`config.mk`:
```
export PLATFORM = ihp-sg13g2
export DESIGN_NAME = data_mem_arbiter
export DESIGN_NICKNAME = d
export VERILOG_FILES = /design/src/rtl/data_mem_arbiter.sv
export SDC_FILE = /design/constraint.sdc
export NUM_CORES = 1
export LEC_CHECK = 0
export BUFFER_PORTS_ARGS = -buffer_cell sg13g2_buf_4
export CORE_UTILIZATION = 24
export CTS_CLUSTER_SIZE = 5
export DETAILED_ROUTE_END_ITERATION = 10
export GPL_ROUTABILITY_DRIVEN = 0
export SLEW_MARGIN = 5
export SYNTH_ARGS = -nofsm -noshare
export SYNTH_HDL_FRONTEND = slang
export SYNTH_SLANG_ARGS = --single-unit
```
`constraint.sdc`:
```
create_clock -name clk_i -period 1.62 [get_ports clk_i]
set_input_delay 0.162 -clock clk_i [delete_from_list [all_inputs] [get_ports clk_i]]
set_output_delay 0.162 -clock clk_i [all_outputs]
set_load 0.005 [all_outputs]
```
`src/rtl/data_mem_arbiter.sv`:
```
// Purpose : two-port round-robin arbiter/sequencer in front of the single-port data memory.
// Latency : request sampled in IDLE at t, memory strobe at t+1, ready/rdata/err at t+2.
// Backpressure: requesters hold req until their ready pulse; losers simply wait, nothing is queued.
//
// Ports:
//   clk_i, rst_i                 clock, synchronous active-high reset
//   m0_*/m1_* req/we/be/addr/wdata  master requests (port 0 = core, port 1 = loader/debug)
//   m0_*/m1_* rdata/ready/err    completion: one-cycle ready, err for out-of-range addresses
//   mem_req/we/be/addr/wdata_o   synchronous-read memory command (active only in ISSUE)
//   mem_rdata_i                  memory read data, valid the cycle after mem_req_o

package memory_pkg;
  localparam int unsigned DATA_MEM_SIZE_BYTES = 2048;
endpackage

module data_mem_arbiter #(
  parameter int unsigned DEPTH_BYTES = memory_pkg::DATA_MEM_SIZE_BYTES,
  parameter int unsigned AW          = $clog2(DEPTH_BYTES / 4)
) (
  input  logic          clk_i,
  input  logic          rst_i,

  input  logic          m0_req_i,
  input  logic          m0_we_i,
  input  logic [3:0]    m0_be_i,
  input  logic [31:0]   m0_addr_i,
  input  logic [31:0]   m0_wdata_i,
  output logic [31:0]   m0_rdata_o,
  output logic          m0_ready_o,
  output logic          m0_err_o,

  input  logic          m1_req_i,
  input  logic          m1_we_i,
  input  logic [3:0]    m1_be_i,
  input  logic [31:0]   m1_addr_i,
  input  logic [31:0]   m1_wdata_i,
  output logic [31:0]   m1_rdata_o,
  output logic          m1_ready_o,
  output logic          m1_err_o,

  output logic          mem_req_o,
  output logic          mem_we_o,
  output logic [3:0]    mem_be_o,
  output logic [AW-1:0] mem_addr_o,
  output logic [31:0]   mem_wdata_o,
  input  logic [31:0]   mem_rdata_i
);

  localparam logic [31:0] DEPTH_LIM = 32'(DEPTH_BYTES);

  typedef enum logic [1:0] {
    S_IDLE  = 2'd0,
    S_ISSUE = 2'd1,
    S_RESP  = 2'd2
  } state_e;

  state_e      state_q;
  logic        sel_q;          // port owning the transaction in flight
  logic        we_q;           // latched direction, needed to qualify rdata in RESP
  logic        oor_q;          // latched out-of-range flag
  logic        last_grant_q;   // port granted most recently, loses the next tie

  // The memory command registers double as the latched be/addr/wdata: they are
  // loaded at grant time and presented for exactly the ISSUE cycle.
  logic          mem_req_q;
  logic          mem_we_q;
  logic [3:0]    mem_be_q;
  logic [AW-1:0] mem_addr_q;
  logic [31:0]   mem_wdata_q;

  // Per-port completion registers, index = port number.
  logic [1:0]  ready_q;
  logic [1:0]  err_q;
  logic [1:0]  rd_pass_q;      // forward mem_rdata_i to this port during RESP

  // Grant decision for the current cycle, only meaningful in IDLE and RESP.
  logic        grant_vld_d;
  logic        grant_sel_d;

  logic        cand_we;
  logic [3:0]  cand_be;
  logic [31:0] cand_addr;
  logic [31:0] cand_wdata;
  logic        cand_oor;

  always_comb begin
    grant_vld_d = 1'b0;
    grant_sel_d = 1'b0;
    case (state_q)
      S_IDLE: begin
        grant_vld_d = m0_req_i | m1_req_i;
        if (m0_req_i && m1_req_i) begin
          grant_sel_d = ~last_grant_q;
        end else begin
          grant_sel_d = m1_req_i;
        end
      end
      S_RESP: begin
        // Only the opposite port may chain back-to-back; the completing port's
        // req still belongs to the transaction that is finishing now.
        grant_sel_d = ~sel_q;
        grant_vld_d = sel_q ? m0_req_i : m1_req_i;
      end
      default: begin
        grant_vld_d = 1'b0;
        grant_sel_d = 1'b0;
      end
    endcase
  end

  assign cand_we    = grant_sel_d ? m1_we_i    : m0_we_i;
  assign cand_be    = grant_sel_d ? m1_be_i    : m0_be_i;
  assign cand_addr  = grant_sel_d ? m1_addr_i  : m0_addr_i;
  assign cand_wdata = grant_sel_d ? m1_wdata_i : m0_wdata_i;
  assign cand_oor   = (cand_addr >= DEPTH_LIM);

  always_ff @(posedge clk_i) begin
    if (rst_i) begin
      state_q      <= S_IDLE;
      sel_q        <= 1'b0;
      we_q         <= 1'b0;
      oor_q        <= 1'b0;
      last_grant_q <= 1'b1;    // port 0 wins the first contention
      mem_req_q    <= 1'b0;
      mem_we_q     <= 1'b0;
      mem_be_q     <= 4'b0;
      mem_addr_q   <= '0;
      mem_wdata_q  <= 32'b0;
      ready_q      <= 2'b0;
      err_q        <= 2'b0;
      rd_pass_q    <= 2'b0;
    end else begin
      // Every output register defaults to zero, so strobes and completion
      // pulses last exactly one cycle and nothing stale survives a state.
      mem_req_q   <= 1'b0;
      mem_we_q    <= 1'b0;
      mem_be_q    <= 4'b0;
      mem_addr_q  <= '0;
      mem_wdata_q <= 32'b0;
      ready_q     <= 2'b0;
      err_q       <= 2'b0;
      rd_pass_q   <= 2'b0;

      case (state_q)
        S_IDLE, S_RESP: begin
          if (grant_vld_d) begin
            sel_q        <= grant_sel_d;
            we_q         <= cand_we;
            oor_q        <= cand_oor;
            last_grant_q <= grant_sel_d;
            // Out-of-range commands never reach the memory pins.
            if (!cand_oor) begin
              mem_req_q   <= 1'b1;
              mem_we_q    <= cand_we;
              mem_be_q    <= cand_be;
              mem_addr_q  <= cand_addr[AW+1:2];
              mem_wdata_q <= cand_wdata;
            end
            state_q <= S_ISSUE;
          end else begin
            state_q <= S_IDLE;
          end
        end

        S_ISSUE: begin
          ready_q[sel_q]   <= 1'b1;
          err_q[sel_q]     <= oor_q;
          rd_pass_q[sel_q] <= ~oor_q & ~we_q;
          state_q          <= S_RESP;
        end

        default: begin
          state_q <= S_IDLE;
        end
      endcase
    end
  end

  assign mem_req_o   = mem_req_q;
  assign mem_we_o    = mem_we_q;
  assign mem_be_o    = mem_be_q;
  assign mem_addr_o  = mem_addr_q;
  assign mem_wdata_o = mem_wdata_q;

  // Read data arrives from the memory in RESP, so it is steered rather than
  // registered; the gate keeps the idle port and write completions at zero.
  assign m0_ready_o = ready_q[0];
  assign m0_err_o   = err_q[0];
  assign m0_rdata_o = rd_pass_q[0] ? mem_rdata_i : 32'b0;

  assign m1_ready_o = ready_q[1];
  assign m1_err_o   = err_q[1];
  assign m1_rdata_o = rd_pass_q[1] ? mem_rdata_i : 32'b0;

endmodule

```
* After elaboration in Yosys (flattened, before gate mapping) *
Index checks and enable logic that the tools add are counted.

word-level totals
  bits in registers = 59
  latch bits = 0
  memory bits (writable) = 0
  memory bits (read-only) = 0
  input bits = 174
  memories = 0

cells by class
  $add $sub $neg = 0
  multiply operators = 0
  divide/modulo/power cells = 0
  order comparisons = 3
  equality and inequality tests = 2
  shift-type cells = 0
  muxes and demuxes = 15
  bitwise logic cells = 11
  reduce and logical (&&, ||, !) cells = 8

operator list
  cell                    count
  $mux W32                4
  $ge A32 B12 Y1 const B  1
  $not A1 Y1              7
  $mux W1                 6
  $and A2 B2 Y2           2
  $mux W4                 1
  $pmux W1 S2             2
  $pmux W2 S2             1
  $reduce_or A2 Y1        2
  $reduce_or A4 Y1        1
  $reduce_or A3 Y1        1
  $eq A2 B1 Y1 const B    1
  $eq A2 B2 Y1 const B    1
  $logic_and A1 B1 Y1     2
  $logic_not A2 Y1        1
  $lt A1 B2 Y1 const B    1
  $reduce_and A2 Y1       1
  $and A1 B1 Y1           1
  $demux W1 S1            1
  $ge A1 B1 Y1 const B    1
  $or A1 B1 Y1            1

* Depth between registers and ports, before layout *
Gate-level depths: netlist of run 1.

  word-level depth = 6
  gate-level depth with buffers = 7

* Worst setup path before layout of run 1 *
No wires, ideal clock.

  kind = input-to-reg
  start = input m0_addr_i[24]
  end = register mem_wdata_q[14] (netlist: mem_wdata_o[14])
  arrival time = 997 ps
  data required time = 1494 ps
  path slack = 497 ps
  stages on the path = 7
  path buffers = 2
  cells stage by stage = nor4_1 -> nand4_1 -> nor4_2 -> buf_2 -> buf_4 -> nand3_1 -> a21oi_1

on the way
  word-level cells in the longest chain between the ends = 3

RTL lines
  element                            line  text
  from (decl)                        26    input logic [31:0] m0_addr_i,
  $mux W32                           113   assign cand_addr = grant_sel_d ? m1_addr_i : m0_addr_i;
  $ge A32 B12 Y1                     115   assign cand_oor = (cand_addr >= DEPTH_LIM);
  $reduce_or A4 Y1 (no source line)  n/a
  to (signal assigned)               157   mem_wdata_q <= cand_wdata;
  to (decl)                          69    logic [31:0] mem_wdata_q;

No other way between the ends.
A chain may end at the register's enable or synchronous reset.

* Worst setup path in the final report of run 1 *
  start = register rd_pass_q[0]
  end = output m0_rdata_o[3]

on the way
  word-level cells in the longest chain between the ends = 1

RTL lines
  element                            line  text
  from (decl)                        74    logic [1:0] rd_pass_q;
  from (signal, indexed assignment)  168   rd_pass_q[sel_q] <= ~oor_q & ~we_q;
  $mux W32                           189   assign m0_rdata_o = rd_pass_q[0] ? mem_rdata_i : 32'b0;
  to (decl)                          28    output logic [31:0] m0_rdata_o,

No other way between the ends.

==> flow_summary.toml, run 1 <==
[run_status]
status = "finished, violations left"
violations = "max-fanout violations"

[global_route]
grt.total_usage_pct = 7.83
grt_max_degree = 17
grt_antenna_before_repair = 0
grt-ovfl-total = 0
first_global_vias = 3747
grt_pass1_wl_mm = 29.2

[logic_synthesis]
ys_top_cells_by_area = "dfrbpq_1 (53%), and2_1 (12%), a21oi_1 (8.5%)"
synth_cell_type_count = 23
netlist_instances = 348
synth_top_area_cell = "dfrbpq_1"
ys_ff_latch = 59
postSynthAreaPerCell_um2 = 15.6
synth_area_um2 = 5420
synth_top_area_share_pct = 53.3
synth.yosys.seq_area_share_pct = 53.3
synth_warnings = 1

[setup_path]
start_kind = "register"
crit_path_end_kind = "primary output"
reg2reg_from = "sel_q"
required_ns = 1.46
worst-path-max-fanout = 8
reg2reg_depth = 6
rr_endpoint = "mem_wdata_o[26]"
critical_path_class = "reg2out"
r2r_setup_slack_ns = 0.35
critPathArrivalTime_ns = 1.14

[drt]
drt_iter0_drc = 177
num_vias = 3521
ant_nets = 0
drc = 0
dr.pass1.iters = 5
routed_wl_mm = 20.3
avgViaCountPerCell = 4.85
wl_per_cell_um = 28.0

[sta]
finalMaxSlewViolations = 0
worstMarginPinSlew_ns = 0.246
setup_viol = 0
timing.final.crit_share_pct = 80.6
fin_crit_ns = 1.31
max_freq_mhz = 766
finClkSkew_ns = 0.00830
relSlewSlack_pct = 90.2
fanout_violations = 1
hold_viol_final = 0
finalWorstSetupSlack_ns = 0.314
hold_ws_ns = 0.0422
rsz0062_at_grt = "no"
tns_ns = 0

[clock_tree]
clkTransAtPathRegs_ns = 0.03
cts_tree = "done"
clock_latency_ns = 0.29
post_cts_resized = 0
clkSinkCount = 59
numCtsBuffers = 17
h-tree-depth = 4
cts_root_buffer = "buf_8"
clockBufferDepth = 2

[hold_path]
hold_class = "in2reg"
min_from = "m0_wdata_i[11]"
worstHoldPathCells = 3
min_to = "mem_wdata_o[11]"

[job]
cap_violations = 0

[final_layout]
regArea_um2 = 2890
multi_input_area_um2 = 2240
fin_util_pct = 49.3
nFillCells = 1285
n_antenna_cell = 0
final_layout_size_suffix_gt1_share_pct = 42.8
syn_to_final_growth_pct = 101
nets = 897

[floorplanning]
dieArea_um2 = 34300
chipHeight_um = 185
die_x_um = 185
io_pins = 289
rows = 39
initial_core_util_pct = 24.6
core_area_um2 = 22100
tapCellCount = 0

[power]
power.density_nw_per_um2 = 408
power.leakage_nw = 804
p_total_mw = 4.44
peakVddDrop_uv = 4800

[placed_design]
hpwlAfterDp_mm = 18.0
portBuffers = 284
pre_cts_slack_ns = 0.158
[Yosys cell counts, drive strengths merged]
master and n:
and2 71, dfrbpq 59, a21oi 51, nand2 49
nand3 48, buf 30, nor4 8, inv 6
nor3 5, nor2 4, or2 4, o21ai 3
nand4 2, or4 2, a22oi 1, mux2 1
nand2b 1, nand3b 1, nor2b 1, tiehi 1
[power by group]
group | internal (mW) | switching (mW) | total [mW]
Sequential | 1.99 | 0.00875 | 2.00
Combinational | 0.264 | 0.149 | 0.413
Clock | 1.48 | 0.543 | 2.03
Total | 3.74 | 0.701 | 4.44
[sequential cells by signal, indices dropped and copies added, names as in the netlist]
signal	flops
mem_req_o	1
ready_q	2
last_grant_q	1
oor_q	1
mem_addr_o	9
mem_be_o	4
err_q	2
we_q	1
rd_pass_q	2
sel_q	1
mem_we_o	1
mem_wdata_o	32
state_q	2
[critical path: stages, from the launching register on]
cell	delay, ns
dfrbpq_1	0.26
buf_1	0.19
buf_1	0.19
and2_1	0.13
buf_4	0.09
[final cells by class]
cell class	count	share of cell area, %
multi-input combinational	252	20.6
tie	59	3.93
sequential	59	26.6
clock inverter	5	0.250
inverter	6	0.300
timing repair buffer	328	41.4
clock buffer	17	6.89
[through the flow]
step / area, µm² / cells
2_1_floorplan: 5840 / 406
3_3_place_gp: 10100 / 703
3_5_place_dp: 10100 / 703
4_1_cts: 10900 / 726
5_1_grt: 10900 / 726
6_report: 10900 / 726
[what timing repair did]
action	CTS	global route
endpoints found under the hold margin	1	0
hold buffers	1	0
setup buffers	0	0
[layer usage]
metal / routed length (µm) / track usage (%)
Metal3: 9040 / 12.0
Metal4: 304 / 0.288
Metal5: 0 / 0
Metal2: 11000 / 19.9
[worst max path at each step]
| stage | depth (start not counted) | from | end | slack (ns) |
|---|---|---|---|---|
| 2_1_floorplan | 7 | m0_addr_i[24] | mem_wdata_o[14] | 0.50 |
| 3_3_place_gp | 8 | m1_addr_i[21] | mem_wdata_o[31] | 0.19 |
| 3_5_place_dp | 8 | m1_addr_i[21] | mem_wdata_o[26] | 0.16 |
| 4_1_cts | 4 | rd_pass_q[0] | m0_rdata_o[3] | 0.29 |
| 5_1_grt | 6 | sel_q | mem_wdata_o[26] | 0.18 |
| 6_report | 4 | rd_pass_q[0] | m0_rdata_o[3] | 0.31 |
[logic make-up after synthesis]
family                 count (synthesis)  synth area share, %
AND/OR/NAND/NOR                      196                 31.8
flip-flops                            59                 53.3
AO/OA/AOI/OAI                         55                 9.24
buffers and inverters                 36                 5.15
multiplexers                           1                0.335
other                                  1                0.134
[layout by cell type, fill, tap and decap left out]
cell           netlist  layout
nor3_1               5       5
nand2b_1             1       1
tiehi                1      59
buf_4                2     284
nand2_1             49      49
dlygate4sd3_1        0       1
and2_1              71      71
o21ai_1              3       3
nor4_2               1       1
nor4_1               7       7
mux2_1               1       1
dfrbpq_1            59      59
nand3_1             48      48
buf_2                8       6
inv_1                6      11
nor2b_1              1       1
buf_8                0       4
nand4_1              2       2
buf_16               0      16
or2_1                4       4
a22oi_1              1       1
buf_1               20      34
nor2_1               4       4
a21oi_1             51      51
or4_1                2       2
nand3b_1             1       1
Power figures use the tool's default switching activity.
==> run 2, diff against run 1 <==
==> constraint.sdc (replaced) <==
create_clock -name clk_i -period 1.3 [get_ports clk_i]
set_input_delay 0.13 -clock clk_i [delete_from_list [all_inputs] [get_ports clk_i]]
set_output_delay 0.13 -clock clk_i [all_outputs]
set_load 0.005 [all_outputs]
==> run 2 against run 1 <==
The flow still finishes with violations (max-fanout violations). Die area stayed put. Utilization increased by 0.81 points. Register-to-register slack got worse by 0.23 ns. Cell area is 1.6% higher. Critical path depth unchanged. Sequential share of layout area shrank 0.43 points. Routed wire length decreased by 1.6%. Setup slack worse by 0.20 ns. Clock-buffer cell count did not move. Clock skew decreased by 0.0047 ns. Global-route usage down 0.10 points. Non-clock buffer count increased by 11. Critical path type unchanged. Largest cell class unchanged. Largest power group unchanged. Highest routed layer unchanged.
==> flow_summary.toml, run 2 (synthesis gave the netlist of run 1 again) <==
[run_status]
status = "finished, violations left"
violations = "max-fanout violations"

[final_layout]
multi_input_area_um2 = 2250
n_antenna_cell = 0
largest_register_ffs = 32
final_common_cell = "buf_4"
regArea_um2 = 2890
final_cells = 737
syn_to_final_growth_pct = 104
nFillCells = 1263
fin_util_pct = 50.1
nets = 908
fin_area_um2 = 11100
final_layout_size_suffix_gt1_share_pct = 42.9
most-common-layout-cells = "buf_4 (286), and2_1 (71), dfrbpq_1 (59), tiehi (59), a21oi_1 (51)"

[setup_path]
cpPeakStageDelay_ns = 0.24
critical_path_class = "reg2out"
reg2reg_depth = 6
r2r_setup_slack_ns = 0.12
reg2reg_from = "sel_q"
cp_top_family = "buffers and inverters"
worst-path-max-fanout = 8
crit_path_end_kind = "primary output"
required_ns = 1.17
critPathArrivalTime_ns = 1.05
rr_endpoint = "mem_addr_o[8]"
crit_slowest_cell = "dfrbpq_1"
worstPathCellList = "buf_2 -> buf_1 -> and2_1 -> buf_4"
start_kind = "register"
path_buf_inv = 3

[floorplanning]
die_x_um = 185
tapCellCount = 0
dieArea_um2 = 34300
rows = 39
core_area_um2 = 22100
io_pins = 289
initial_core_util_pct = 24.6
chipHeight_um = 185

[drt]
drc = 0
avgViaCountPerCell = 4.86
wl_per_cell_um = 27.1
routed_wl_mm = 20.0
ant_nets = 0
num_vias = 3585
drt_iter0_drc = 165
dr.pass1.iters = 4

[hold_path]
worstHoldPathCells = 3
hold_class = "in2reg"
min_to = "mem_wdata_o[18]"
min_from = "m1_wdata_i[18]"

[placed_design]
portBuffers = 284
place_inst = 707
place_area_um2 = 10200
hpwlAfterDp_mm = 17.6

[clock_tree]
clkTransAtPathRegs_ns = 0.03
clockBufferDepth = 2
h-tree-depth = 4
cts_tree = "done"
cts_root_buffer = "buf_8"
clkSinkCount = 59
clock_latency_ns = 0.29
cts_setup_buffers = 0
numCtsBuffers = 17

[power]
peakVddDrop_uv = 7330
power.leakage_nw = 798
p_total_mw = 5.54
power.density_nw_per_um2 = 501

[job]
cap_violations = 0

[global_route]
grt_pass1_wl_mm = 29.0
first_global_vias = 3784
grt_max_degree = 17
grt_antenna_before_repair = 0
grt.total_usage_pct = 7.73
grt-ovfl-total = 0

[sta]
timing.final.crit_share_pct = 91.0
finalMaxSlewViolations = 0
setup_viol = 0
finClkSkew_ns = 0.00356
tns_ns = 0
rsz0062_at_grt = "no"
max_freq_mhz = 845
worstMarginPinSlew_ns = 0.249
fanout_violations = 1
hold_viol_final = 0
relSlewSlack_pct = 90.1
fin_crit_ns = 1.18
[run 2: changes by cell type in the layout (fill, tap and decap cells not counted)]
cell / change
buf_4: +2
dlygate4sd3_1: +7
buf_2: +1
or2_2: +1
or2_1: -1
buf_8: +1
[run 2: layout make-up]
| class | count | area share, % |
|---|---|---|
| Timing Repair Buffer | 339 | 42.4 |
| Clock buffer | 17 | 6.77 |
| Multi-Input combinational cell | 252 | 20.3 |
| Tie cell | 59 | 3.87 |
| Inverter | 6 | 0.295 |
| Sequential cell | 59 | 26.1 |
| Clock inverter | 5 | 0.246 |
[run 2: worst max-delay path by stage]
stage / from / to / slack, ns / cells past startpoint
floorplan: m0_addr_i[24] / mem_wdata_o[14] / 0.21 / 7
global placement: m1_addr_i[21] / mem_wdata_o[13] / -0.03 / 8
detailed placement: m0_addr_i[24] / mem_wdata_o[1] / -0.14 / 9
CTS: sel_q / mem_wdata_o[1] / 0.09 / 7
global route: sel_q / mem_addr_o[8] / 0.004 / 6
finish: rd_pass_q[1] / m1_rdata_o[5] / 0.12 / 4
[run 2: timing repair]
action	in CTS	in global routing
hold buffers	5	3
resized for setup	0	1
hold endpoints to repair	4	3
setup endpoints to repair	0	11
[run 2: power breakdown]
part	switching (mW)	internal [mW]
logic	0.185	0.344
clock network	0.671	1.85
registers	0.0112	2.49
total	0.867	4.68
[run 2: routing by layer]
layer | wire (µm) | global-route usage [%] | up-vias
Metal1 | - | - | 1930
Metal5 | 0 | 0 | -
Metal3 | 9220 | 12.5 | 73
Metal2 | 10300 | 18.8 | 1582
Metal4 | 444 | 0.275 | 0
[run 2: worst reg2reg max path: stages, from the launching register on]
cell and delay, ns:
dfrbpq_1 0.21, mux2_1 0.17, o21ai_1 0.13, nand3b_1 0.12, buf_1 0.16, buf_1 0.20
a21oi_1 0.07
[run 2: stage by stage]
stage                     hold WS, ns  setup WS (ns)
after floorplan                 0.183          0.209
after detailed placement        0.276         -0.144
final                          0.0155          0.116
after CTS                    0.000310         0.0895
after global placement          0.270        -0.0346
after global routing          0.00174        0.00363
==> run 3, diff against run 2 <==
--- a/config.mk
+++ b/config.mk
@@ -10,6 +10,7 @@
 export CTS_CLUSTER_SIZE = 5
 export DETAILED_ROUTE_END_ITERATION = 10
 export GPL_ROUTABILITY_DRIVEN = 0
+export PLACE_DENSITY = 0.61
 export SLEW_MARGIN = 5
 export SYNTH_ARGS = -nofsm -noshare
 export SYNTH_HDL_FRONTEND = slang
==> run 3 against run 2 <==
Combinational power about the same. Fmax fell by 0.41%. Setup slack worse by 0.0049 ns. Critical path type unchanged. The flow still finishes with violations (max-fanout violations). Non-clock buffer count stayed put. Sequential share of layout area shrank 0.29 points. Highest routed layer unchanged. Utilization increased by 0.56 points.
==> flow_summary.toml, run 3 (synthesis gave the netlist of run 1 again) <==
[power]
power.density_nw_per_um2 = 496
peakVddDrop_uv = 7040
power.leakage_nw = 791
p_total_mw = 5.55

[placed_design]
portBuffers = 284
hpwlAfterDp_mm = 17.7

[drt]
drc = 0
drt_iter0_drc = 126
wl_per_cell_um = 27.3
ant_nets = 0
dr.pass1.iters = 4
routed_wl_mm = 20.1
avgViaCountPerCell = 4.77
num_vias = 3514

[setup_path]
critPathArrivalTime_ns = 1.06
crit_slowest_cell = "dfrbpq_1"
start_kind = "register"
cp_top_family = "buffers and inverters"
critical_path_class = "reg2out"
worstPathCellList = "buf_1 -> buf_1 -> and2_1 -> buf_4"
path_common_cell = "buf_1"
cpPeakStageDelay_ns = 0.22
path_buf_inv = 3
required_ns = 1.17
worst-path-max-fanout = 8
crit_path_end_kind = "primary output"

[clock_tree]
clkTransAtPathRegs_ns = 0.03
cts_root_buffer = "buf_8"
h-tree-depth = 4
cts_setup_buffers = 0
clock_latency_ns = 0.29
numCtsBuffers = 17
cts_tree = "done"
clkSinkCount = 59
clockBufferDepth = 2

[sta]
tns_ns = 0
worstMarginPinSlew_ns = 0.254
relSlewSlack_pct = 89.9
fanout_violations = 1
finalMaxSlewViolations = 0
setup_viol = 0
rsz0062_at_grt = "no"
fin_crit_ns = 1.19
max_freq_mhz = 841
finClkSkew_ns = 0.00519
hold_viol_final = 0
timing.final.crit_share_pct = 91.4

[global_route]
grt_max_degree = 17
grt-ovfl-total = 0
first_global_vias = 3814
grt.total_usage_pct = 7.88
grt_antenna_before_repair = 0
grt_pass1_wl_mm = 29.5

[floorplanning]
chipHeight_um = 185
initial_core_util_pct = 24.6
io_pins = 289
rows = 39
die_x_um = 185
core_area_um2 = 22100
dieArea_um2 = 34300
tapCellCount = 0

[final_layout]
largest_register_ffs = 32
final_layout_size_suffix_gt1_share_pct = 43.6
nets = 908
most-common-layout-cells = "buf_4 (287), and2_1 (71), dfrbpq_1 (59), tiehi (59), a21oi_1 (51)"
syn_to_final_growth_pct = 106
final_common_cell = "buf_4"
n_antenna_cell = 0

[hold_path]
hold_class = "in2reg"

[run_status]
status = "finished, violations left"
violations = "max-fanout violations"

[job]
cap_violations = 0
## run 3: cell types whose count changed in the layout (fill, tap and decap cells not counted)
cell           change
buf_4              +1
or2_1              +1
or2_2              -1
buf_1             -10
dlygate4sd3_1      +4
buf_8              +5
## run 3: cell type report
cell class                      instances  area, µm²
Multi-Input combinational cell        252       2240
Clock buffer                           17        749
Sequential cell                        59       2890
Tie cell                               59        428
Clock inverter                          5       27.2
Inverter                                6       32.7
Timing Repair Buffer                  339       4810
Fill cell                            1272      10900
## run 3: final timing paths
kind	startpoint	to	slack, ns	cells after the start
worst min-delay path	m1_addr_i[4]	mem_addr_o[2]	0.02	3
worst max-delay path	rd_pass_q[0]	m0_rdata_o[3]	0.11	4
worst min register to register	oor_q	err_q[1]	0.30	1
worst max register to register	sel_q	mem_wdata_o[31]	0.13	6
## run 3: per-layer routing
layer	GRT usage [%]	part of all wire [%]	up-vias	routed length (µm)
Metal4	0.157	1.3	0	259
Metal1	-	-	1927	-
Metal2	20.4	55	1546	11100
Metal3	11.9	44	41	8820
Metal5	0	0	-	0
## run 3: per-stage QoR
step	instances	cell area, µm²	utilization [%]	hold WS (ns)	setup slack [ns]
after global placement	703	10200	46.2	0.268	-0.0265
after floorplan	406	5840	-	0.183	0.209
after global routing	737	11200	50.7	0.000406	0.0141
after CTS	734	11100	50.4	0.0000136	0.0766
final	737	11200	50.7	0.0155	0.112
after detailed placement	703	10200	46.2	0.275	-0.0852
## run 3: worst register-to-register path: cells and delay by family (launching register included)
kind	cells	stage delay [ns]
AOI/OAI and AO/OA	2	0.19
buffers and inverters	2	0.32
DFF	1	0.19
muxes	1	0.14
and+or+nand+nor	1	0.19
## run 3: repair_timing
action,4_1_cts,5_1_grt
setup endpoints to repair,0,7
endpoints found under the hold margin,6,2
gates resized for setup,0,1
hold buffers,9,3
## run 3: power by group
group / internal, mW / switching [mW]
registers: 2.49 / 0.0102
logic: 0.345 / 0.186
clock network: 1.85 / 0.672
total: 4.68 / 0.868
